==> src/rtl/seg_scan_display_if.sv <==
// Load port for seg_scan_display: a digit set offered with valid/ready.
// Optional SEG_SCAN_BLINK_EN adds a per-digit blink mask carried with the codes.
interface seg_scan_display_if #(
  parameter int NUM_DIGITS = 6
);
  // Transfer happens on a rising clk edge where load_valid && load_ready are both 1;
  // the source holds codes_in/dp_in (and blink_mask) stable while load_valid is high.
  logic                    load_valid;
  logic                    load_ready;
  logic [5*NUM_DIGITS-1:0] codes_in;
  logic [NUM_DIGITS-1:0]   dp_in;
`ifdef SEG_SCAN_BLINK_EN
  logic [NUM_DIGITS-1:0]   blink_mask;

  modport master (output load_valid, codes_in, dp_in, blink_mask, input load_ready);
  modport slave  (input load_valid, codes_in, dp_in, blink_mask, output load_ready);
`else
  modport master (output load_valid, codes_in, dp_in, input load_ready);
  modport slave  (input load_valid, codes_in, dp_in, output load_ready);
`endif
endinterface

==> src/rtl/seg_scan_display.sv <==
// Multiplexed common-anode seven-segment driver with frame-boundary data apply.
// Optional blinking of masked digits when SEG_SCAN_BLINK_EN is defined.
module seg_scan_display #(
  parameter int NUM_DIGITS  = 6,
  parameter int SCAN_DIV    = 50000,
  parameter int DEAD_CYCLES = 4,
  parameter int BLINK_DIV   = 25000000
) (
  input  logic                  clk,
  input  logic                  rst_n,
  seg_scan_display_if.slave     load_if,
  input  logic                  lz_en,
  output logic [6:0]            seg_data,
  output logic                  seg_dp,
  output logic [NUM_DIGITS-1:0] seg_sel,
  output logic                  frame_tick
);
  localparam int CW = (SCAN_DIV > 1) ? $clog2(SCAN_DIV) : 1;
  localparam int IW = (NUM_DIGITS > 1) ? $clog2(NUM_DIGITS) : 1;

  if (SCAN_DIV <= DEAD_CYCLES + 1 || BLINK_DIV < 1) begin : g_bad_params
    $error("seg_scan_display: SCAN_DIV must exceed DEAD_CYCLES+1 and BLINK_DIV must be positive");
  end

  function automatic logic [6:0] seg_decode(input logic [4:0] code);
    case (code)
      5'd0:  seg_decode = 7'h40;  5'd1:  seg_decode = 7'h79;
      5'd2:  seg_decode = 7'h24;  5'd3:  seg_decode = 7'h30;
      5'd4:  seg_decode = 7'h19;  5'd5:  seg_decode = 7'h12;
      5'd6:  seg_decode = 7'h02;  5'd7:  seg_decode = 7'h78;
      5'd8:  seg_decode = 7'h00;  5'd9:  seg_decode = 7'h10;
      5'd10: seg_decode = 7'h08;  5'd11: seg_decode = 7'h03;
      5'd12: seg_decode = 7'h46;  5'd13: seg_decode = 7'h21;
      5'd14: seg_decode = 7'h06;  5'd15: seg_decode = 7'h0E;
      5'd17: seg_decode = 7'h3F;
      default: seg_decode = 7'h7F;
    endcase
  endfunction

  logic [CW-1:0]         cnt_q, cnt_d;
  logic [IW-1:0]         idx_q, idx_d;
  logic                  wrap_q;
  logic [6:0]            seg_data_q, seg_data_d;
  logic                  seg_dp_q, seg_dp_d;
  logic [NUM_DIGITS-1:0] seg_sel_q, seg_sel_d;
  logic                  frame_tick_q;
  logic                  pend_full_q, pend_full_d;
  logic [4:0]            pend_code_q [NUM_DIGITS];
  logic [4:0]            pend_code_d [NUM_DIGITS];
  logic [NUM_DIGITS-1:0] pend_dp_q, pend_dp_d;
  logic [4:0]            disp_code_q [NUM_DIGITS];
  logic [4:0]            disp_code_d [NUM_DIGITS];
  logic [NUM_DIGITS-1:0] disp_dp_q, disp_dp_d;
  logic [NUM_DIGITS-1:0] lz_supp;
  logic                  lz_run;
  logic                  frame_end, capture, apply, digit_blank;

  assign frame_end = (cnt_q == CW'(SCAN_DIV - 1)) && (idx_q == IW'(NUM_DIGITS - 1));
  assign capture   = load_if.load_valid && !pend_full_q;
  assign apply     = frame_end && pend_full_q;

  // A digit is suppressed while every digit from the top down to it is a plain zero.
  always_comb begin
    lz_supp = '0;
    lz_run  = lz_en;
    for (int i = NUM_DIGITS - 1; i >= 1; i--) begin
      lz_run     = lz_run && (disp_code_q[i] == 5'd0) && !disp_dp_q[i];
      lz_supp[i] = lz_run;
    end
  end

`ifdef SEG_SCAN_BLINK_EN
  localparam int BW = (BLINK_DIV > 1) ? $clog2(BLINK_DIV) : 1;
  logic [BW-1:0]         blink_cnt_q;
  logic                  blink_off_q;
  logic [NUM_DIGITS-1:0] pend_blink_q, disp_blink_q;

  always_ff @(posedge clk or negedge rst_n) begin
    if (!rst_n) begin
      blink_cnt_q  <= '0;
      blink_off_q  <= 1'b0;
      pend_blink_q <= '0;
      disp_blink_q <= '0;
    end else begin
      if (blink_cnt_q == BW'(BLINK_DIV - 1)) begin
        blink_cnt_q <= '0;
        blink_off_q <= ~blink_off_q;
      end else begin
        blink_cnt_q <= blink_cnt_q + BW'(1);
      end
      if (apply)   disp_blink_q <= pend_blink_q;
      if (capture) pend_blink_q <= load_if.blink_mask;
    end
  end

  assign digit_blank = lz_supp[idx_q] || (blink_off_q && disp_blink_q[idx_q]);
`else
  assign digit_blank = lz_supp[idx_q];
`endif

  always_comb begin
    cnt_d       = cnt_q + CW'(1);
    idx_d       = idx_q;
    pend_full_d = pend_full_q;
    pend_code_d = pend_code_q;
    pend_dp_d   = pend_dp_q;
    disp_code_d = disp_code_q;
    disp_dp_d   = disp_dp_q;
    if (cnt_q == CW'(SCAN_DIV - 1)) begin
      cnt_d = '0;
      idx_d = (idx_q == IW'(NUM_DIGITS - 1)) ? '0 : idx_q + IW'(1);
    end
    // Capture needs an empty pending register and apply needs a full one, so they never collide.
    if (apply) begin
      disp_code_d = pend_code_q;
      disp_dp_d   = pend_dp_q;
      pend_full_d = 1'b0;
    end
    if (capture) begin
      for (int i = 0; i < NUM_DIGITS; i++) pend_code_d[i] = load_if.codes_in[5*i +: 5];
      pend_dp_d   = load_if.dp_in;
      pend_full_d = 1'b1;
    end
    seg_sel_d  = (cnt_q < CW'(DEAD_CYCLES)) ? '1 : ~(NUM_DIGITS'(1) << idx_q);
    seg_data_d = digit_blank ? 7'h7F : seg_decode(disp_code_q[idx_q]);
    seg_dp_d   = digit_blank ? 1'b1 : ~disp_dp_q[idx_q];
  end

  always_ff @(posedge clk or negedge rst_n) begin
    if (!rst_n) begin
      cnt_q        <= '0;
      idx_q        <= '0;
      wrap_q       <= 1'b0;
      frame_tick_q <= 1'b0;
      seg_data_q   <= 7'h7F;
      seg_dp_q     <= 1'b1;
      seg_sel_q    <= '1;
      pend_full_q  <= 1'b0;
      pend_dp_q    <= '0;
      disp_dp_q    <= '0;
      for (int i = 0; i < NUM_DIGITS; i++) begin
        pend_code_q[i] <= 5'd0;
        disp_code_q[i] <= 5'd16;
      end
    end else begin
      cnt_q        <= cnt_d;
      idx_q        <= idx_d;
      wrap_q       <= frame_end;
      frame_tick_q <= wrap_q;
      seg_data_q   <= seg_data_d;
      seg_dp_q     <= seg_dp_d;
      seg_sel_q    <= seg_sel_d;
      pend_full_q  <= pend_full_d;
      pend_code_q  <= pend_code_d;
      pend_dp_q    <= pend_dp_d;
      disp_code_q  <= disp_code_d;
      disp_dp_q    <= disp_dp_d;
    end
  end

  assign load_if.load_ready = ~pend_full_q;
  assign seg_data           = seg_data_q;
  assign seg_dp             = seg_dp_q;
  assign seg_sel            = seg_sel_q;
  assign frame_tick         = frame_tick_q;
endmodule

==> src/flat_wrapper.sv <==
// flat-port wrapper written by rule: the top's interface ports become plain ports
module seg_scan_display_flat 
#(
  parameter int NUM_DIGITS  = 6,
  parameter int SCAN_DIV    = 50000,
  parameter int DEAD_CYCLES = 4,
  parameter int BLINK_DIV   = 25000000
)
  (clk, rst_n, lz_en, seg_data, seg_dp, seg_sel, frame_tick, load_if_load_valid, load_if_codes_in, load_if_dp_in, load_if_load_ready);
  seg_scan_display_if #(.NUM_DIGITS(NUM_DIGITS)) load_if_i ();
  input  logic clk;
  input  logic rst_n;
  input  logic lz_en;
  output logic [6:0] seg_data;
  output logic seg_dp;
  output logic [NUM_DIGITS-1:0] seg_sel;
  output logic frame_tick;
  input wire logic [$bits(load_if_i.load_valid)-1:0] load_if_load_valid;
  input wire logic [$bits(load_if_i.codes_in)-1:0] load_if_codes_in;
  input wire logic [$bits(load_if_i.dp_in)-1:0] load_if_dp_in;
  output wire logic [$bits(load_if_i.load_ready)-1:0] load_if_load_ready;
  assign load_if_i.load_valid = load_if_load_valid;
  assign load_if_i.codes_in = load_if_codes_in;
  assign load_if_i.dp_in = load_if_dp_in;
  assign load_if_load_ready = load_if_i.load_ready;
  seg_scan_display #(.NUM_DIGITS(NUM_DIGITS), .SCAN_DIV(SCAN_DIV), .DEAD_CYCLES(DEAD_CYCLES), .BLINK_DIV(BLINK_DIV)) u_core (.clk(clk), .rst_n(rst_n), .load_if(load_if_i), .lz_en(lz_en), .seg_data(seg_data), .seg_dp(seg_dp), .seg_sel(seg_sel), .frame_tick(frame_tick));
endmodule
==> config.mk <==
export PLATFORM = ihp-sg13g2
export DESIGN_NAME = seg_scan_display_flat
export DESIGN_NICKNAME = d
export VERILOG_FILES = /design/src/rtl/seg_scan_display_if.sv /design/src/rtl/seg_scan_display.sv /design/src/flat_wrapper.sv
export SDC_FILE = /design/constraint.sdc
export NUM_CORES = 1
export LEC_CHECK = 0
export BUFFER_PORTS_ARGS = -buffer_cell sg13g2_buf_2
export CORE_ASPECT_RATIO = 1.25
export CORE_MARGIN = 30
export CORE_UTILIZATION = 35
export DETAILED_ROUTE_END_ITERATION = 16
export SETUP_SLACK_MARGIN = 0.2
export SLEW_MARGIN = 20
export SYNTH_ARGS = -nofsm -noshare
export SYNTH_HDL_FRONTEND = slang
export SYNTH_SLANG_ARGS = --single-unit
==> constraint.sdc <==
create_clock -name clk -period 1.4 [get_ports clk]
set_clock_uncertainty 0.1 [all_clocks]
set_input_delay 0.42 -clock clk [delete_from_list [all_inputs] [get_ports clk]]
set_output_delay 0.42 -clock clk [all_outputs]
set_load 0.005 [all_outputs]
==> ihp-sg13g2_excerpts/config.mk <==
# From ihp-sg13g2/config.mk (excerpt)
# A value set with ?= is a default, which the design's own settings replace.
export DONT_USE_CELLS += \
sg13g2_lgcp_1 \
sg13g2_sighold \
sg13g2_slgcp_1 \
sg13g2_dfrbp_2
export CORE_MARGIN ?= 17.5
export PLACE_DENSITY ?= 0.65
export MIN_ROUTING_LAYER    ?= Metal2
export MAX_ROUTING_LAYER    ?= Metal5
==> ihp-sg13g2_excerpts/tech.lef <==
# From ihp-sg13g2/lef/sg13g2_tech.lef (excerpt)
LAYER Metal1
  TYPE ROUTING ;
  DIRECTION HORIZONTAL ;
  PITCH 0.42 ;
  WIDTH 0.16 ;
END Metal1
LAYER Metal2
  TYPE ROUTING ;
  DIRECTION VERTICAL ;
  PITCH 0.48 ;
  WIDTH 0.20 ;
END Metal2
LAYER Metal3
  TYPE ROUTING ;
  DIRECTION HORIZONTAL ;
  PITCH 0.42 ;
  WIDTH 0.20 ;
END Metal3
LAYER Metal4
  TYPE ROUTING ;
  DIRECTION VERTICAL ;
  PITCH 0.48 ;
  WIDTH 0.20 ;
END Metal4
LAYER Metal5
  TYPE ROUTING ;
  DIRECTION HORIZONTAL ;
  PITCH 0.42 ;
  WIDTH 0.20 ;
END Metal5
# From ihp-sg13g2/lef/sg13g2_stdcell.lef (excerpt)
SITE CoreSite
  CLASS CORE ;
  SIZE 0.48 BY 3.78 ;
END CoreSite
==> ihp-sg13g2_excerpts/setRC.tcl <==
# From ihp-sg13g2/setRC.tcl (excerpt)
# Resistance in kohm and capacitance in pF, per um of wire. Final timing uses extracted values instead.
set_layer_rc -layer Metal2 -resistance 2.53519E-03 -capacitance 1.69121E-04
set_layer_rc -layer Metal3 -resistance 1.54329E-03 -capacitance 1.82832E-04
set_layer_rc -layer Metal4 -resistance 6.31424E-04 -capacitance 1.66454E-04
set_layer_rc -layer Metal5 -resistance 6.84051E-04 -capacitance 8.57431E-05
set_wire_rc -signal -resistance 2.07259E-03 -capacitance 1.73072E-04
set_wire_rc -clock -resistance 2.48603E-03 -capacitance 1.44812E-04
==> ihp-sg13g2_excerpts/cells.lib <==
/* Parts of the Liberty data used for synthesis and timing (excerpt, values as in the source).
   Cells: for some kinds of gate, the type with the most total area after synthesis of the first
   run. Some cells of the worst setup path after synthesis of the first run are included. Some of
   that path's arcs have their delay table, with only the index points near the path's slews and
   loads. Where several tables fit an arc's edges, the slowest sets its delay; tables that set no
   delay on this path are left out. The other tables are samples, cut to their first index points.
   Everything else is left out. */
/* ihp-sg13g2/lib/sg13g2_stdcell_typ_1p20V_25C.lib */
library (sg13g2_stdcell_typ_1p20V_25C) {
  delay_model : table_lookup;
  capacitive_load_unit (1,pf);
  leakage_power_unit : "1pW";
  time_unit : "1ns";
  voltage_unit : "1V";
  nom_temperature : 25;
  nom_voltage : 1.2;
  operating_conditions (sg13g2_stdcell_typ_1p20V_25C) {
    process : 1;
    temperature : 25;
    voltage : 1.2;
  }
  power_lut_template (POWER_7x7ds1) {
    variable_1 : input_transition_time;
    variable_2 : total_output_net_capacitance;
  }
  lu_table_template (TIMING_DELAY_7x7ds1) {
    variable_1 : input_net_transition;
    variable_2 : total_output_net_capacitance;
  }
  power_lut_template (passive_POWER_7x1ds1) {
    variable_1 : input_transition_time;
  }
  cell (sg13g2_a21o_1) {
    area : 12.7008;
    pin (X) {
      direction : "output";
      function : "((A1*A2)+B1)";
      timing () {
        related_pin : "A2";
        timing_sense : positive_unate;
        timing_type : combinational;
        when : "!B1";
        cell_fall (TIMING_DELAY_7x7ds1) {
          index_1 ("0.0186, 0.0966");
          index_2 ("0.001, 0.0234");
          values ( \
            "0.100553, 0.165033", \
            "0.131804, 0.196942" \
          );
        }
      }
    }
    pin (A1) {
      direction : "input";
      capacitance : 0.00271758;
      rise_capacitance : 0.00270998;
      fall_capacitance : 0.00272519;
    }
    pin (A2) {
      direction : "input";
      capacitance : 0.00280734;
      rise_capacitance : 0.00285139;
      fall_capacitance : 0.00276328;
    }
    pin (B1) {
      direction : "input";
      capacitance : 0.00263163;
      rise_capacitance : 0.00269596;
      fall_capacitance : 0.00256731;
    }
  }
  cell (sg13g2_and4_1) {
    area : 14.5152;
    pin (X) {
      direction : "output";
      function : "(A*B*C*D)";
      timing () {
        related_pin : "C";
        timing_sense : positive_unate;
        timing_type : combinational;
        cell_rise (TIMING_DELAY_7x7ds1) {
          index_1 ("0.0186, 0.0966, 0.174");
          index_2 ("0.001, 0.0234");
          values ( \
            "0.135677, 0.218892", \
            "0.163985, 0.247489", \
            "0.185561, 0.270213" \
          );
        }
      }
    }
    pin (A) {
      direction : "input";
      capacitance : 0.00236977;
      rise_capacitance : 0.0023564;
      fall_capacitance : 0.00238314;
    }
    pin (B) {
      direction : "input";
      capacitance : 0.00249579;
      rise_capacitance : 0.00253026;
      fall_capacitance : 0.00246131;
    }
    pin (C) {
      direction : "input";
      capacitance : 0.00249119;
      rise_capacitance : 0.00253497;
      fall_capacitance : 0.00244741;
    }
    pin (D) {
      direction : "input";
      capacitance : 0.00249915;
      rise_capacitance : 0.00255237;
      fall_capacitance : 0.00244592;
    }
  }
  cell (sg13g2_buf_4) {
    area : 14.5152;
    pin (X) {
      direction : "output";
      function : "A";
      timing () {
        related_pin : "A";
        timing_sense : positive_unate;
        timing_type : combinational;
        cell_rise (TIMING_DELAY_7x7ds1) {
          index_1 ("0.0186, 0.0966, 0.174");
          index_2 ("0.001, 0.0936, 0.156");
          values ( \
            "0.0708627, 0.146472, 0.190494", \
            "0.112562, 0.189354, 0.233147", \
            "0.142069, 0.221334, 0.264958" \
          );
        }
      }
    }
    pin (A) {
      direction : "input";
      capacitance : 0.00370215;
      rise_capacitance : 0.0038592;
      fall_capacitance : 0.00354511;
    }
  }
  cell (sg13g2_dfrbpq_1) {
    area : 48.9888;
    cell_leakage_power : 510.516;
    pin (Q) {
      direction : "output";
      function : "IQ";
      timing () {
        related_pin : "CLK";
        timing_sense : non_unate;
        timing_type : rising_edge;
        cell_rise (TIMING_DELAY_7x7ds1) {
          index_1 ("0.0186, 0.0966");
          index_2 ("0.001, 0.0234");
          values ( \
            "0.156312, 0.221556", \
            "0.193883, 0.259702" \
          );
        }
      }
    }
    pin (CLK) {
      direction : "input";
      capacitance : 0.00276968;
      rise_capacitance : 0.00296935;
      fall_capacitance : 0.00253673;
      internal_power () {
        rise_power (passive_POWER_7x1ds1) {
          index_1 ("0.0186, 0.0966");
          values ( \
            "0.0110468, 0.0106605" \
          );
        }
      }
    }
    pin (D) {
      direction : "input";
      capacitance : 0.00141962;
      rise_capacitance : 0.00140953;
      fall_capacitance : 0.00142972;
    }
    pin (RESET_B) {
      direction : "input";
      capacitance : 0.00508666;
      rise_capacitance : 0.00509659;
      fall_capacitance : 0.00507838;
    }
    ff (IQ,IQN) {
      clear : "RESET_B'";
      clocked_on : "CLK";
      next_state : "D";
    }
  }
  cell (sg13g2_mux2_1) {
    area : 18.144;
    cell_leakage_power : 246.339;
    pin (X) {
      direction : "output";
      function : "(!S*A0)+(S*A1)";
      internal_power () {
        related_pin : "S";
        rise_power (POWER_7x7ds1) {
          index_1 ("0.0186, 0.0966");
          index_2 ("0.001, 0.0234");
          values ( \
            "0.00907677, 0.00945737", \
            "0.00898543, 0.00934673" \
          );
        }
      }
    }
    pin (A0) {
      direction : "input";
      capacitance : 0.00278055;
      rise_capacitance : 0.00282301;
      fall_capacitance : 0.00273808;
    }
    pin (A1) {
      direction : "input";
      capacitance : 0.00288461;
      rise_capacitance : 0.0029269;
      fall_capacitance : 0.00284232;
    }
    pin (S) {
      direction : "input";
      capacitance : 0.00505031;
      rise_capacitance : 0.00509659;
      fall_capacitance : 0.00500403;
    }
  }
  cell (sg13g2_nand4_1) {
    area : 10.8864;
    pin (Y) {
      direction : "output";
      function : "!(A*B*C*D)";
      timing () {
        related_pin : "D";
        timing_sense : negative_unate;
        timing_type : combinational;
        cell_fall (TIMING_DELAY_7x7ds1) {
          index_1 ("0.0186, 0.0966, 0.174, 0.3294");
          index_2 ("0.001, 0.0234, 0.039");
          values ( \
            "0.0829563, 0.26089, 0.383439", \
            "0.108794, 0.289985, 0.412895", \
            "0.1265, 0.313436, 0.436884", \
            "0.15249, 0.354015, 0.480567" \
          );
        }
      }
    }
    pin (A) {
      direction : "input";
      capacitance : 0.00287103;
      rise_capacitance : 0.00290247;
      fall_capacitance : 0.00283958;
    }
    pin (B) {
      direction : "input";
      capacitance : 0.00301034;
      rise_capacitance : 0.00310698;
      fall_capacitance : 0.00291369;
    }
    pin (C) {
      direction : "input";
      capacitance : 0.00302907;
      rise_capacitance : 0.00313842;
      fall_capacitance : 0.00291972;
    }
    pin (D) {
      direction : "input";
      capacitance : 0.00299934;
      rise_capacitance : 0.00312127;
      fall_capacitance : 0.00287742;
    }
  }
  cell (sg13g2_nor2_1) {
    area : 7.2576;
    cell_leakage_power : 82.9235;
    pin (Y) {
      direction : "output";
      function : "!(A+B)";
    }
    pin (A) {
      direction : "input";
      capacitance : 0.00304068;
      rise_capacitance : 0.00301218;
      fall_capacitance : 0.00306918;
    }
    pin (B) {
      direction : "input";
      capacitance : 0.00291906;
      rise_capacitance : 0.00299277;
      fall_capacitance : 0.00284534;
    }
  }
  cell (sg13g2_nor4_2) {
    area : 21.7728;
    pin (Y) {
      direction : "output";
      function : "!(A+B+C+D)";
      timing () {
        related_pin : "D";
        timing_sense : negative_unate;
        timing_type : combinational;
        cell_rise (TIMING_DELAY_7x7ds1) {
          index_1 ("0.0966, 0.174, 0.3294");
          index_2 ("0.001, 0.0468");
          values ( \
            "0.0865372, 0.365531", \
            "0.10441, 0.392836", \
            "0.129409, 0.45039" \
          );
        }
      }
    }
    pin (A) {
      direction : "input";
      capacitance : 0.00575888;
      rise_capacitance : 0.00569235;
      fall_capacitance : 0.0058254;
    }
    pin (B) {
      direction : "input";
      capacitance : 0.00571716;
      rise_capacitance : 0.00569981;
      fall_capacitance : 0.0057345;
    }
    pin (C) {
      direction : "input";
      capacitance : 0.00567206;
      rise_capacitance : 0.00570015;
      fall_capacitance : 0.00564397;
    }
    pin (D) {
      direction : "input";
      capacitance : 0.00553397;
      rise_capacitance : 0.00571868;
      fall_capacitance : 0.00534926;
    }
  }
  cell (sg13g2_xnor2_1) {
    area : 14.5152;
    cell_leakage_power : 194.767;
    pin (Y) {
      direction : "output";
      function : "!(A^B)";
    }
    pin (A) {
      direction : "input";
      capacitance : 0.00562179;
      rise_capacitance : 0.00565498;
      fall_capacitance : 0.0055886;
    }
    pin (B) {
      direction : "input";
      capacitance : 0.00508831;
      rise_capacitance : 0.00510961;
      fall_capacitance : 0.00506701;
    }
  }
}
## Cells and area after synthesis of the first run, for the excerpt's cell types

Instances and area:

| cell type | count | area of all instances (µm²) |
|---|---|---|
| dfrbpq_1 | 108 | 5290.8 |
| mux2_1 | 72 | 1306.4 |
| xnor2_1 | 12 | 174.2 |
| nor2_1 | 23 | 166.9 |
| nand4_1 | 5 | 54.4 |
| and4_1 | 3 | 43.5 |
| a21o_1 | 3 | 38.1 |
| buf_4 | 2 | 29.0 |
| nor4_2 | 1 | 21.8 |
| types not in the excerpt (21) | 143 | 1435.0 |
| total | 372 | 8560.2 |

## Worst setup path after synthesis of the first run, arc by arc

Ideal clock, no wire load.

- Path kind: register to register
- Launch clock arrival: 0.0000 ns

Arcs:

| cell type | pins | edges | input slew (ns) | output load (pF) | arc delay (ns) | output arrival (ns) |
|---|---|---|---|---|---|---|
| dfrbpq_1 | CLK->Q | rise->rise | 0.0000 | 0.0173 | 0.1948 | 0.1948 |
| and4_1 | C->X | rise->rise | 0.0798 | 0.0039 | 0.1685 | 0.3633 |
| buf_4 | A->X | rise->rise | 0.0425 | 0.0196 | 0.0989 | 0.4622 |
| nand4_1 | D->Y | rise->fall | 0.0377 | 0.0161 | 0.2096 | 0.6718 |
| nor4_2 | D->Y | fall->rise | 0.2104 | 0.0145 | 0.1978 | 0.8695 |
| nand4_1 | D->Y | rise->fall | 0.2011 | 0.0116 | 0.2207 | 1.0902 |
| a21o_1 | A1->X | fall->fall | 0.1694 | 0.0028 | 0.1460 | 1.2362 |
| a21o_1 | A2->X | fall->fall | 0.0286 | 0.0014 | 0.1058 | 1.3420 |

- Arrival: 1.3420 ns
- Required time: 1.1811 ns
- Setup slack: -0.1609 ns

==> results of run 1 <==
-- worst max-delay path, delay by kind of cell, from the launching register on --
kind	cells	cell delay (ns)
and+or+nand+nor	5	0.66
AOI/OAI and AO/OA	1	0.06
DFF	1	0.18
buffers and inverters	3	0.26
-- per-stage QoR --
step                      utilization  hold slack (ns)  worst slack [ns]
final                           0.461           0.0953           0.00390
after floorplan                     -           0.0836            -0.138
after CTS                       0.448           0.0969           -0.0126
after global placement          0.400           0.0846           -0.0111
after global routing            0.461            0.104           -0.0844
after detailed placement        0.400           0.0885           -0.0517
-- power by group --
group | switching, W | internal, W
logic | 0.0000559 | 0.0000650
clock network | 0.000888 | 0.00181
registers | 0.0000214 | 0.00421
-- state kept, by name, indices dropped and copies added (netlist names) --
signal,cells
u_core.idx_q,3
u_core.pend_dp_q,6
u_core.frame_tick,1
u_core.pend_full_q,1
u_core.seg_data,7
u_core.disp_dp_q,6
u_core.seg_sel,6
u_core.seg_dp,1
u_core.wrap_q,1
u_core.cnt_q,16
u_core.pend_code_q,30
u_core.disp_code_q,30
-- cells in the mapped netlist (2+ instances only) --
master	n
dfrbpq_1	108
mux2_1	72
inv_1	28
nor2_1	23
nor3_1	15
a21oi_1	13
nand2_1	13
xnor2_1	12
buf_1	10
nor2b_1	8
o21ai_1	8
nand3_1	7
nor4_1	7
mux4_1	6
a22oi_1	5
nand4_1	5
or2_1	4
a21o_1	3
and4_1	3
buf_2	3
buf_8	3
nand2b_1	3
xor2_1	3
and3_1	2
buf_4	2
nand3b_1	2
-- how the worst min path moves through the flow --
stage | from | endpoint | slack, ns | depth (start not counted)
after floorplan | u_core.wrap_q | u_core.frame_tick | 0.08 | 0
after global placement | u_core.wrap_q | u_core.frame_tick | 0.08 | 0
after detailed placement | u_core.wrap_q | u_core.frame_tick | 0.09 | 0
after CTS | u_core.wrap_q | u_core.frame_tick | 0.1 | 0
after global routing | u_core.wrap_q | u_core.frame_tick | 0.10 | 0
final | u_core.wrap_q | u_core.frame_tick | 0.1 | 0
-- what timing repair did --
action / in CTS / in global routing
setup buffers: 23 / 15
pin swaps: 25 / 15
hold buffers: 0 / 0
setup endpoints to repair: 55 / 61
gates resized for setup: 27 / 36
hold endpoints to repair: 0 / 0
-- cells by family (layout without fill, tap and decap cells) --
kind of cell | count (synthesis) | count (layout) | synth area share
buf+inv | 46 | 219 | 0.0411
xor+xnor | 15 | 15 | 0.0254
simple gates | 95 | 95 | 0.101
mux | 78 | 78 | 0.179
flops | 108 | 108 | 0.618
compound gates | 30 | 30 | 0.0347
-- layer usage --
metal / global-route usage / up-vias / share of wire
Metal4: 0 / 0 / 0.019
Metal2: 0.119 / 1383 / 0.58
Metal1: - / 1726 / -
Metal5: 0 / - / 0
Metal3: 0.0679 / 44 / 0.40
-- area by class of cell --
cell class / instances / area, sq um
clock inverters: 4 / 21.8
multi-input cells: 218 / 3110
repair buffers: 159 / 1710
flip-flops and latches: 108 / 5310
inverters: 28 / 174
clock buffers: 28 / 829
fillers: 1373 / 13000
==> metrics.yaml, run 1 <==
status: "finished, violations left"
failed_checks: "fanout limit"
cp-startpoint: "u_core.cnt_q[12]"
gp_congestion: 0.495
clk_pin_slew_ns: 0.03
synth_ff_type: "dfrbpq_1"
wl_metal3_mm: 6.29
die-area_sq_um: 46900
cp_slowest_cell: "or4_1"
n_tap_cell: 0
cts-root-buf: "buf_8"
start_util: 0.354
cp.arrival_ns: 1.47
synth_area_leaders: "dfrbpq_1 62%, mux2_1 15%, mux4_1 2.7%"
r2r-start: "u_core.cnt_q[12]"
wl_metal4_um: 302
cp_slowest_stage_delay_ns: 0.20
post_layout_nonfiller_instances: 545
yosys_warnings: 1
path_class: "flip-flop to flip-flop"
synth_top_area_share: 0.618
layout_commonest_cell: "dfrbpq_1"
antenna_left: 0
wirelength_mm: 15.6
synth_cells: 372
fmaxAchievable_ghz: 0.716
synth.avg_cell_area_sq_um: 23.0
cts_buffers: 17
power_w: 0.00704
wire_per_inst_um: 28.7
wl_metal2_mm: 9.05
reg2reg_slack_ns: 0.004
placementRows: 46
clock_sinks: 108
grt_max_degree: 17
ios: 56
slew_viol_final: 0
synth_top_area_cell: "dfrbpq_1"
critical_path.endpoint: "u_core.disp_code_q[19]"
antenna_found_initial: 0
placed_area_sq_um: 9690
post-route-cell-area_sq_um: 11200
die_x_um: 200
overflow: 0
relSlewSlack: 0.906
synth_seq_area_share: 0.618
tns_ns: 0
cp-start-kind: "flip-flop"
core_sq_um: 24200
grt_pass1_wl_mm: 23.5
hold_viol_final: 0
p_per_area_nw_per_um2: 631
tightest_slew_ns: 0.236
vias: 3153
peakVddDrop_uv: 4370
ys_ff_latch: 108
crit_path_frequent_cell: "buf_16"
cts_tree: "done"
cts_max_level: 4
cp.required_ns: 1.48
drcViolationCount: 0
leakagePower_nw: 899
grt_pass1_vias: 3381
area_growth_pct: 30.3
critPathCaptureType: "flip-flop"
drv_fanout: 1
maxCapViolCount: 0
final_cell_mix: "99 x dfrbpq_1, 77 x buf_2, 72 x mux2_1"
drive_above_1_share: 0.312
path_cells: "or4_1 -> nor4_2 -> and3_1 -> and4_1 -> buf_8 -> buf_16 -> buf_16 -> nor2_2 -> a21oi_2"
rr_endpoint: "u_core.disp_code_q[19]"
hpwl_mm: 11.8
syn-num-nets: 412
hold_path_class: "flip-flop to flip-flop"
fin_crit_ns: 1.40
finalSetupViolCount: 0
grtUsageTotal: 0.0455
portBuffers: 55
vias_per_cell: 5.79
drt_iter0_drc: 139
die_h_um: 235
diodes: 0
firstDrtPassIters: 4
period_share: 0.997
synth_area_sq_um: 8560
post-place-cells: 475
r2r_cells: 9
clock_latency_ns: 0.30
ctsLongestPathBuffers: 2
num-nets-final: 572
crit_fanout: 8
rsz0062_at_grt: "yes"
yosys.cell_types.count: 30
Note: power is estimated with default switching activity, not from simulation.
==> run 2, diff against run 1 <==
Clock period 1.4 ns to 1.15 ns, I/O delays scaled along.
==> run 2 against run 1 <==
  * Final cell count is 12% higher
  * Via count is 11% higher
  * The run ends with fanout limit, setup timing unresolved
  * Highest routed layer unchanged
  * Non-clock buffer count is 67 higher
  * Hold slack worse by 0.0078 ns
  * Count of clock-buffer cells in the layout stayed put
  * Power is 22% higher
  * Routed wire length is 4.7% higher
==> metrics.yaml, run 2 (synthesis gave the netlist of run 1 again) <==
hold_path_class: "flip-flop to flip-flop"  # unchanged
n_tap_cell: 0  # unchanged
path_cells: "and4_2 -> nand4_1 -> nor4_2 -> nand4_1 -> buf_2 -> nor3_1 -> a21o_1"  # was or4_1 -> nor4_2 -> and3_1 -> and4_1 -> buf_8 -> buf_16 -> buf_16 -> nor2_2 -> a21oi_2
crit_path_frequent_cell: "nand4_1"  # was buf_16
reg2reg_slack_ns: -0.29  # was 0.004 ns
slew_viol_final: 0  # unchanged
clock_sinks: 108  # unchanged
gp_congestion: 0.499  # was 0.495
maxCapViolCount: 0  # unchanged
grt_pass1_vias: 3719  # was 3381
drv_fanout: 1  # unchanged
top_regs: "u_core.disp_code_q x30, u_core.pend_code_q x30, u_core.cnt_q x16"  # unchanged
die_x_um: 200  # unchanged
die-area_sq_um: 46900  # unchanged
path_class: "flip-flop to flip-flop"  # unchanged
cp.depth: 7  # was 9
placementRows: 46  # unchanged
drive_above_1_share: 0.330  # was 0.312
portBuffers: 55  # unchanged
leakagePower_nw: 865  # was 899 nW
cts_buffers: 17  # unchanged
cp_slowest_cell: "and4_2"  # was or4_1
start_util: 0.354  # unchanged
post-place-cells: 546  # was 475
cp_slowest_stage_delay_ns: 0.23  # was 0.20 ns
fin_util: 0.505  # was 0.461
peakVddDrop_uv: 13500  # was 4370 uV
wl_metal2_mm: 9.70  # was 9.05 mm
cp-start-kind: "flip-flop"  # unchanged
tightest_slew_ns: 0.214  # was 0.236 ns
cts_tree: "done"  # unchanged
crit_fanout: 3  # was 8
fmaxAchievable_ghz: 0.694  # was 0.716 GHz
r2r_cells: 7  # was 9
rr_endpoint: "u_core.cnt_q[15]"  # was u_core.disp_code_q[19]
r2r-start: "u_core.cnt_q[0]"  # was u_core.cnt_q[12]
cts_max_level: 4  # unchanged
ctsHoldBuffers: 0  # unchanged
failed_checks: "fanout limit, setup timing"  # was fanout limit
wl_metal3_mm: 6.16  # was 6.29 mm
wirelength_mm: 16.4  # was 15.6 mm
grtUsageTotal: 0.0483  # was 0.0455
critical-path-top-delay-family: "simple AND/OR/NAND/NOR gates"  # unchanged
ctsLongestPathBuffers: 2  # unchanged
diodes: 0  # unchanged
wl_metal4_um: 517  # was 302 um
ios: 56  # unchanged
core_sq_um: 24200  # unchanged
grt_max_degree: 17  # unchanged
p_per_area_nw_per_um2: 704  # was 631 nW/um^2
clk_pin_slew_ns: 0.03  # about the same
clock_latency_ns: 0.30  # about the same
critPathCaptureType: "flip-flop"  # unchanged
rsz0062_at_grt: "yes"  # unchanged
cp.arrival_ns: 1.53  # was 1.47 ns
period_share: 1.25  # was 0.997
fillers: 1278  # was 1373
cts-root-buf: "buf_8"  # unchanged
critical_path.endpoint: "u_core.cnt_q[15]"  # was u_core.disp_code_q[19]
firstDrtPassIters: 4  # unchanged
grt_pass1_wl_mm: 25.3  # was 23.5 mm
status: "finished, violations left"  # unchanged
cp-startpoint: "u_core.cnt_q[0]"  # was u_core.cnt_q[12]
relSlewSlack: 0.915  # was 0.906
hold_viol_final: 0  # unchanged
drt_iter0_drc: 155  # was 139
finalSetupViolCount: 63  # was 0
overflow: 0  # unchanged
area_growth_pct: 42.7  # was 30.3%
die_h_um: 235  # unchanged
drcViolationCount: 0  # unchanged
wire_per_inst_um: 26.8  # was 28.7 um
post_layout_nonfiller_instances: 612  # was 545
antenna_found_initial: 0  # unchanged
vias_per_cell: 5.73  # was 5.79
vias: 3509  # was 3153
hpwl_mm: 12.4  # was 11.8 mm
final_cell_mix: "114 x buf_1, 100 x dfrbpq_1, 77 x buf_2"  # was 99 x dfrbpq_1, 77 x buf_2, 72 x mux2_1
layout_commonest_cell: "buf_1"  # was dfrbpq_1
cp.required_ns: 1.24  # was 1.48 ns
path_buf_inv: 1  # was 3
num-nets-final: 639  # was 572
fin_crit_ns: 1.44  # was 1.40 ns
layout_setup_ws_ns: -0.291  # was 0.00390 ns
worstHoldStart: "u_core.wrap_q"  # unchanged
antenna_left: 0  # unchanged
run 2: power breakdown:
| part | internal, W | switching [W] |
|---|---|---|
| Combinational | 0.000102 | 0.0000712 |
| Clock | 0.00220 | 0.00107 |
| Sequential | 0.00512 | 0.0000257 |
| Total | 0.00742 | 0.00117 |
run 2: stage by stage:
| step | instance area, sq um | hold WS [ns] | power [W] | TNS [ns] | worst slack (ns) |
|---|---|---|---|---|---|
| after global routing | 12200 | 0.0798 | 0.00882 | -21.34 | -0.411 |
| after floorplan | 8980 | 0.0836 | 0.00521 | -13.02 | -0.388 |
| after global placement | 10400 | 0.0851 | 0.00536 | -13.27 | -0.312 |
| after detailed placement | 10400 | 0.0883 | 0.00537 | -14.05 | -0.320 |
| after CTS | 11800 | 0.0966 | 0.00867 | -14.17 | -0.290 |
| final | 12200 | 0.0875 | 0.00859 | -14.91 | -0.291 |
run 2: per-layer routing:
| metal | up-vias | track usage | part of all wire |
|---|---|---|---|
| Metal1 | 1870 | - | - |
| Metal2 | 1568 | 0.131 | 0.59 |
| Metal3 | 71 | 0.0684 | 0.38 |
| Metal4 | 0 | 0.000752 | 0.032 |
| Metal5 | - | 0 | 0 |
run 2: worst min path at each step:
stage / depth (start not counted) / endpoint
after global routing: 0 / u_core.frame_tick
final: 0 / u_core.frame_tick
after detailed placement: 0 / u_core.frame_tick
after CTS: 0 / u_core.frame_tick
after floorplan: 0 / u_core.frame_tick
after global placement: 0 / u_core.frame_tick
run 2: area by class of cell:
type,instances,area [sq um],share of cell area
Sequential cell,108,5310,0.434
Multi-Input combinational cell,218,3130,0.257
Timing Repair Buffer,226,2740,0.225
Clock buffer,28,829,0.0679
Inverter,28,181,0.0149
Clock inverter,4,21.8,0.00178
run 2: repair_timing:
action,4_1_cts,5_1_grt
resized for setup,57,40
setup endpoints to repair,110,118
pin swaps,28,17
setup buffers,27,7
cloned,0,0
==> run 3, diff against run 2 <==
Settings changed: ABC_AREA set to 1, CORE_UTILIZATION 35 to 38.
==> run 3 against run 2 <==
  * The flow still finishes with violations (fanout limit, setup timing)
  * Clock power is essentially flat
  * Non-clock buffer count is 10 higher
  * Count of clock-buffer cells in the layout is the same
  * Highest routed layer is now Metal5
==> metrics.yaml, run 3 <==
placementRows: 44  # was 46
overflow: 0  # unchanged
start_util: 0.383  # was 0.354
portBuffers: 55  # unchanged
cp_slowest_cell: "dfrbpq_2"  # was and4_2
synth_seq_area_share: 0.624  # was 0.618
pre_cts_ws_ns: -0.320  # about the same
area_growth_pct: 43.4  # was 42.7%
synth_area_leaders: "dfrbpq_1 62%, inv_1 5.1%, nand2_1 5.0%"  # was dfrbpq_1 62%, mux2_1 15%, mux4_1 2.7%
synth_comb_area_leader: "simple AND/OR/NAND/NOR gates"  # was multiplexers
syn-num-nets: 532  # was 412
synth_top_area_share: 0.624  # was 0.618
drv_fanout: 1  # unchanged
cp-start-kind: "flip-flop"  # unchanged
top_regs: "u_core.disp_code_q x30, u_core.pend_code_q x30, u_core.cnt_q x16"  # unchanged
yosys.cell_types.count: 25  # was 30
path_buf_inv: 5  # was 1
wirelength_mm: 17.5  # was 16.4 mm
yosysMostFrequentCell: "dfrbpq_1"  # unchanged
clock_sinks: 108  # unchanged
ys_top_cells_by_count: "108 x dfrbpq_1, 79 x inv_1, 59 x nand2_1, 59 x nor2_1, 46 x a21oi_1"  # was 108 x dfrbpq_1, 72 x mux2_1, 28 x inv_1
antenna_left: 0  # unchanged
grt_pass1_wl_mm: 26.5  # was 25.3 mm
diodes: 0  # unchanged
layout_commonest_cell: "buf_1"  # unchanged
vias: 4177  # was 3509
rsz0062_at_grt: "yes"  # unchanged
synth_cells: 492  # was 372
grtUsageTotal: 0.0529  # was 0.0483
layout_setup_ws_ns: -0.295  # was -0.291 ns
crit_fanout: 6  # was 3
ios: 56  # unchanged
grt_max_degree: 17  # unchanged
cts_max_level: 4  # unchanged
hold_viol_final: 0  # unchanged
core_sq_um: 22100  # was 24200 sq um
n_tap_cell: 0  # unchanged
synth_compound_area_frac: 0.125  # was 0.0347
final_cell_mix: "125 x buf_1, 103 x dfrbpq_1, 76 x buf_2"  # was 114 x buf_1, 100 x dfrbpq_1, 77 x buf_2
cp.arrival_ns: 1.51  # was 1.53 ns
fmaxAchievable_ghz: 0.692  # was 0.694 GHz
synth_simple_gate_area_frac: 0.157  # was 0.101
p_per_area_nw_per_um2: 778  # was 704 nW/um^2
antenna_found_initial: 0  # unchanged
cts_buffers: 17  # unchanged
hold_path_class: "flip-flop to flip-flop"  # unchanged
relSlewSlack: 0.909  # was 0.915
crit_path_frequent_cell: "buf_8"  # was nand4_1
synth_area_sq_um: 8480  # was 8560 sq um
ctsLongestPathBuffers: 2  # unchanged
num-nets-final: 768  # was 639
drcViolationCount: 0  # unchanged
path_class: "flip-flop to flip-flop"  # unchanged
status: "finished, violations left"  # unchanged
vias_per_cell: 5.64  # was 5.73
die_h_um: 227  # was 235 um
cp_slowest_stage_delay_ns: 0.19  # was 0.23 ns
cp.required_ns: 1.21  # was 1.24 ns
post-route-cell-area_sq_um: 12200  # about the same
synthMuxAreaShare: 0.0128  # was 0.179
maxCapViolCount: 0  # unchanged
synth_top_area_cell: "dfrbpq_1"  # unchanged
firstDrtPassIters: 4  # unchanged
hpwl_mm: 12.9  # was 12.4 mm
fin_crit_ns: 1.45  # was 1.44 ns
clock_latency_ns: 0.30  # about the same
finalSetupViolCount: 59  # was 63
gp_congestion: 0.508  # was 0.499
path_cells: "nor2_2 -> nand3_1 -> nor3_2 -> inv_1 -> nor4_2 -> nand2_2 -> inv_2 -> nand4_1 -> buf_4 -> buf_8 -> buf_8 -> o21ai_1"  # was and4_2 -> nand4_1 -> nor4_2 -> nand4_1 -> buf_2 -> nor3_1 -> a21o_1
power_w: 0.00947  # was 0.00859 W
wl_metal2_mm: 9.94  # was 9.70 mm
synth_ff_type: "dfrbpq_1"  # unchanged
yosys_warnings: 1  # unchanged
wire_per_inst_um: 23.7  # was 26.8 um
synthXorXnorAreaFrac: 0.0120  # was 0.0254
tightest_slew_ns: 0.229  # was 0.214 ns
ys_ff_latch: 108  # unchanged
leakagePower_nw: 720  # was 865 nW
die_x_um: 194  # was 200 um
wl_metal4_mm: 1.05  # was 517 um
wl_metal3_mm: 6.52  # was 6.16 mm
slew_viol_final: 0  # unchanged
cts_tree: "done"  # unchanged
die-area_sq_um: 44000  # was 46900 sq um
critPathCaptureType: "flip-flop"  # unchanged
grt_pass1_vias: 4071  # was 3719
cts-root-buf: "buf_8"  # unchanged
peakVddDrop_uv: 14900  # was 13500 uV
critical-path-top-delay-family: "simple AND/OR/NAND/NOR gates"  # unchanged
failed_checks: "fanout limit, setup timing"  # unchanged
synth.avg_cell_area_sq_um: 17.2  # was 23.0 sq um
drive_above_1_share: 0.314  # was 0.330
ctsHoldBuffers: 0  # unchanged
topRoutingLayerUsed: "Metal5"  # was Metal4
drt_iter0_drc: 236  # was 155
period_share: 1.26  # was 1.25
clk_pin_slew_ns: 0.03  # about the same
placed_area_sq_um: 10200  # was 10400 sq um
run 3: cells by family (layout without fill, tap and decap cells):
logic type                after synthesis  after routing
and+or+nand+nor                       163            163
AOI/OAI and AO/OA                     109            109
DFF                                   108            108
buffers and inverters                  99            348
xor gates and xnor gates                7              7
muxes                                   6              6
run 3: area by class of cell:
type	count	area, sq um
clock buffers	28	829
clock inverters	4	21.8
fillers	1170	9950
inverters	80	481
multi-input cells	285	2900
flip-flops and latches	108	5300
repair buffers	236	2640
run 3: metal layers:
metal | global-route usage | vias to the layer above
Metal1 | - | 2198
Metal2 | 0.144 | 1825
Metal3 | 0.0745 | 148
Metal4 | 0.000603 | 6
Metal5 | 0 | -
run 3: what timing repair did:
| action | CTS | global route |
|---|---|---|
| hold endpoints to repair | 0 | 0 |
| setup buffers | 21 | 31 |
| setup endpoints to repair | 104 | 110 |
| resized for setup | 49 | 76 |
| pin swaps | 13 | 26 |
run 3: power breakdown:
group,switching (W),internal [W]
clock network,0.00106,0.00220
logic,0.000295,0.000262
registers,0.0000818,0.00557
total,0.00144,0.00803
run 3: through the flow:
step           hold WS [ns]  instances  TNS, ns   util
3_3_place_gp         0.0871        657   -12.40  0.460
5_1_grt              0.0996        741   -21.13  0.550
4_1_cts              0.0983        710   -13.75  0.517
3_5_place_dp         0.0905        657   -13.57  0.460
6_report             0.0983        741   -14.25  0.550
2_1_floorplan        0.0836        492   -12.48      -
run 3: worst register-to-register path, stage by stage (launching register included):
cell,delay [ns]
dfrbpq_2,0.19
nor2_2,0.06
nand3_1,0.10
nor3_2,0.10
inv_1,0.06
nor4_2,0.10
nand2_2,0.08
inv_2,0.04
nand4_1,0.09
buf_4,0.12
buf_8,0.09
buf_8,0.08
o21ai_1,0.09
run 3: path summary, 6_finish.rpt:
path	from	to	slack, ns	cells after the start
setup / recovery	u_core.cnt_q[10]	u_core.disp_code_q[4]	-0.30	12
hold / removal	u_core.wrap_q	u_core.frame_tick	0.1	0
setup reg to reg	u_core.cnt_q[10]	u_core.disp_code_q[4]	-0.30	12
hold reg to reg	u_core.wrap_q	u_core.frame_tick	0.1	0
max in group asynchronous	rst_n	u_core.disp_code_q[14]	0.44	3
min in group asynchronous	rst_n	u_core.cnt_q[8]	0.23	2
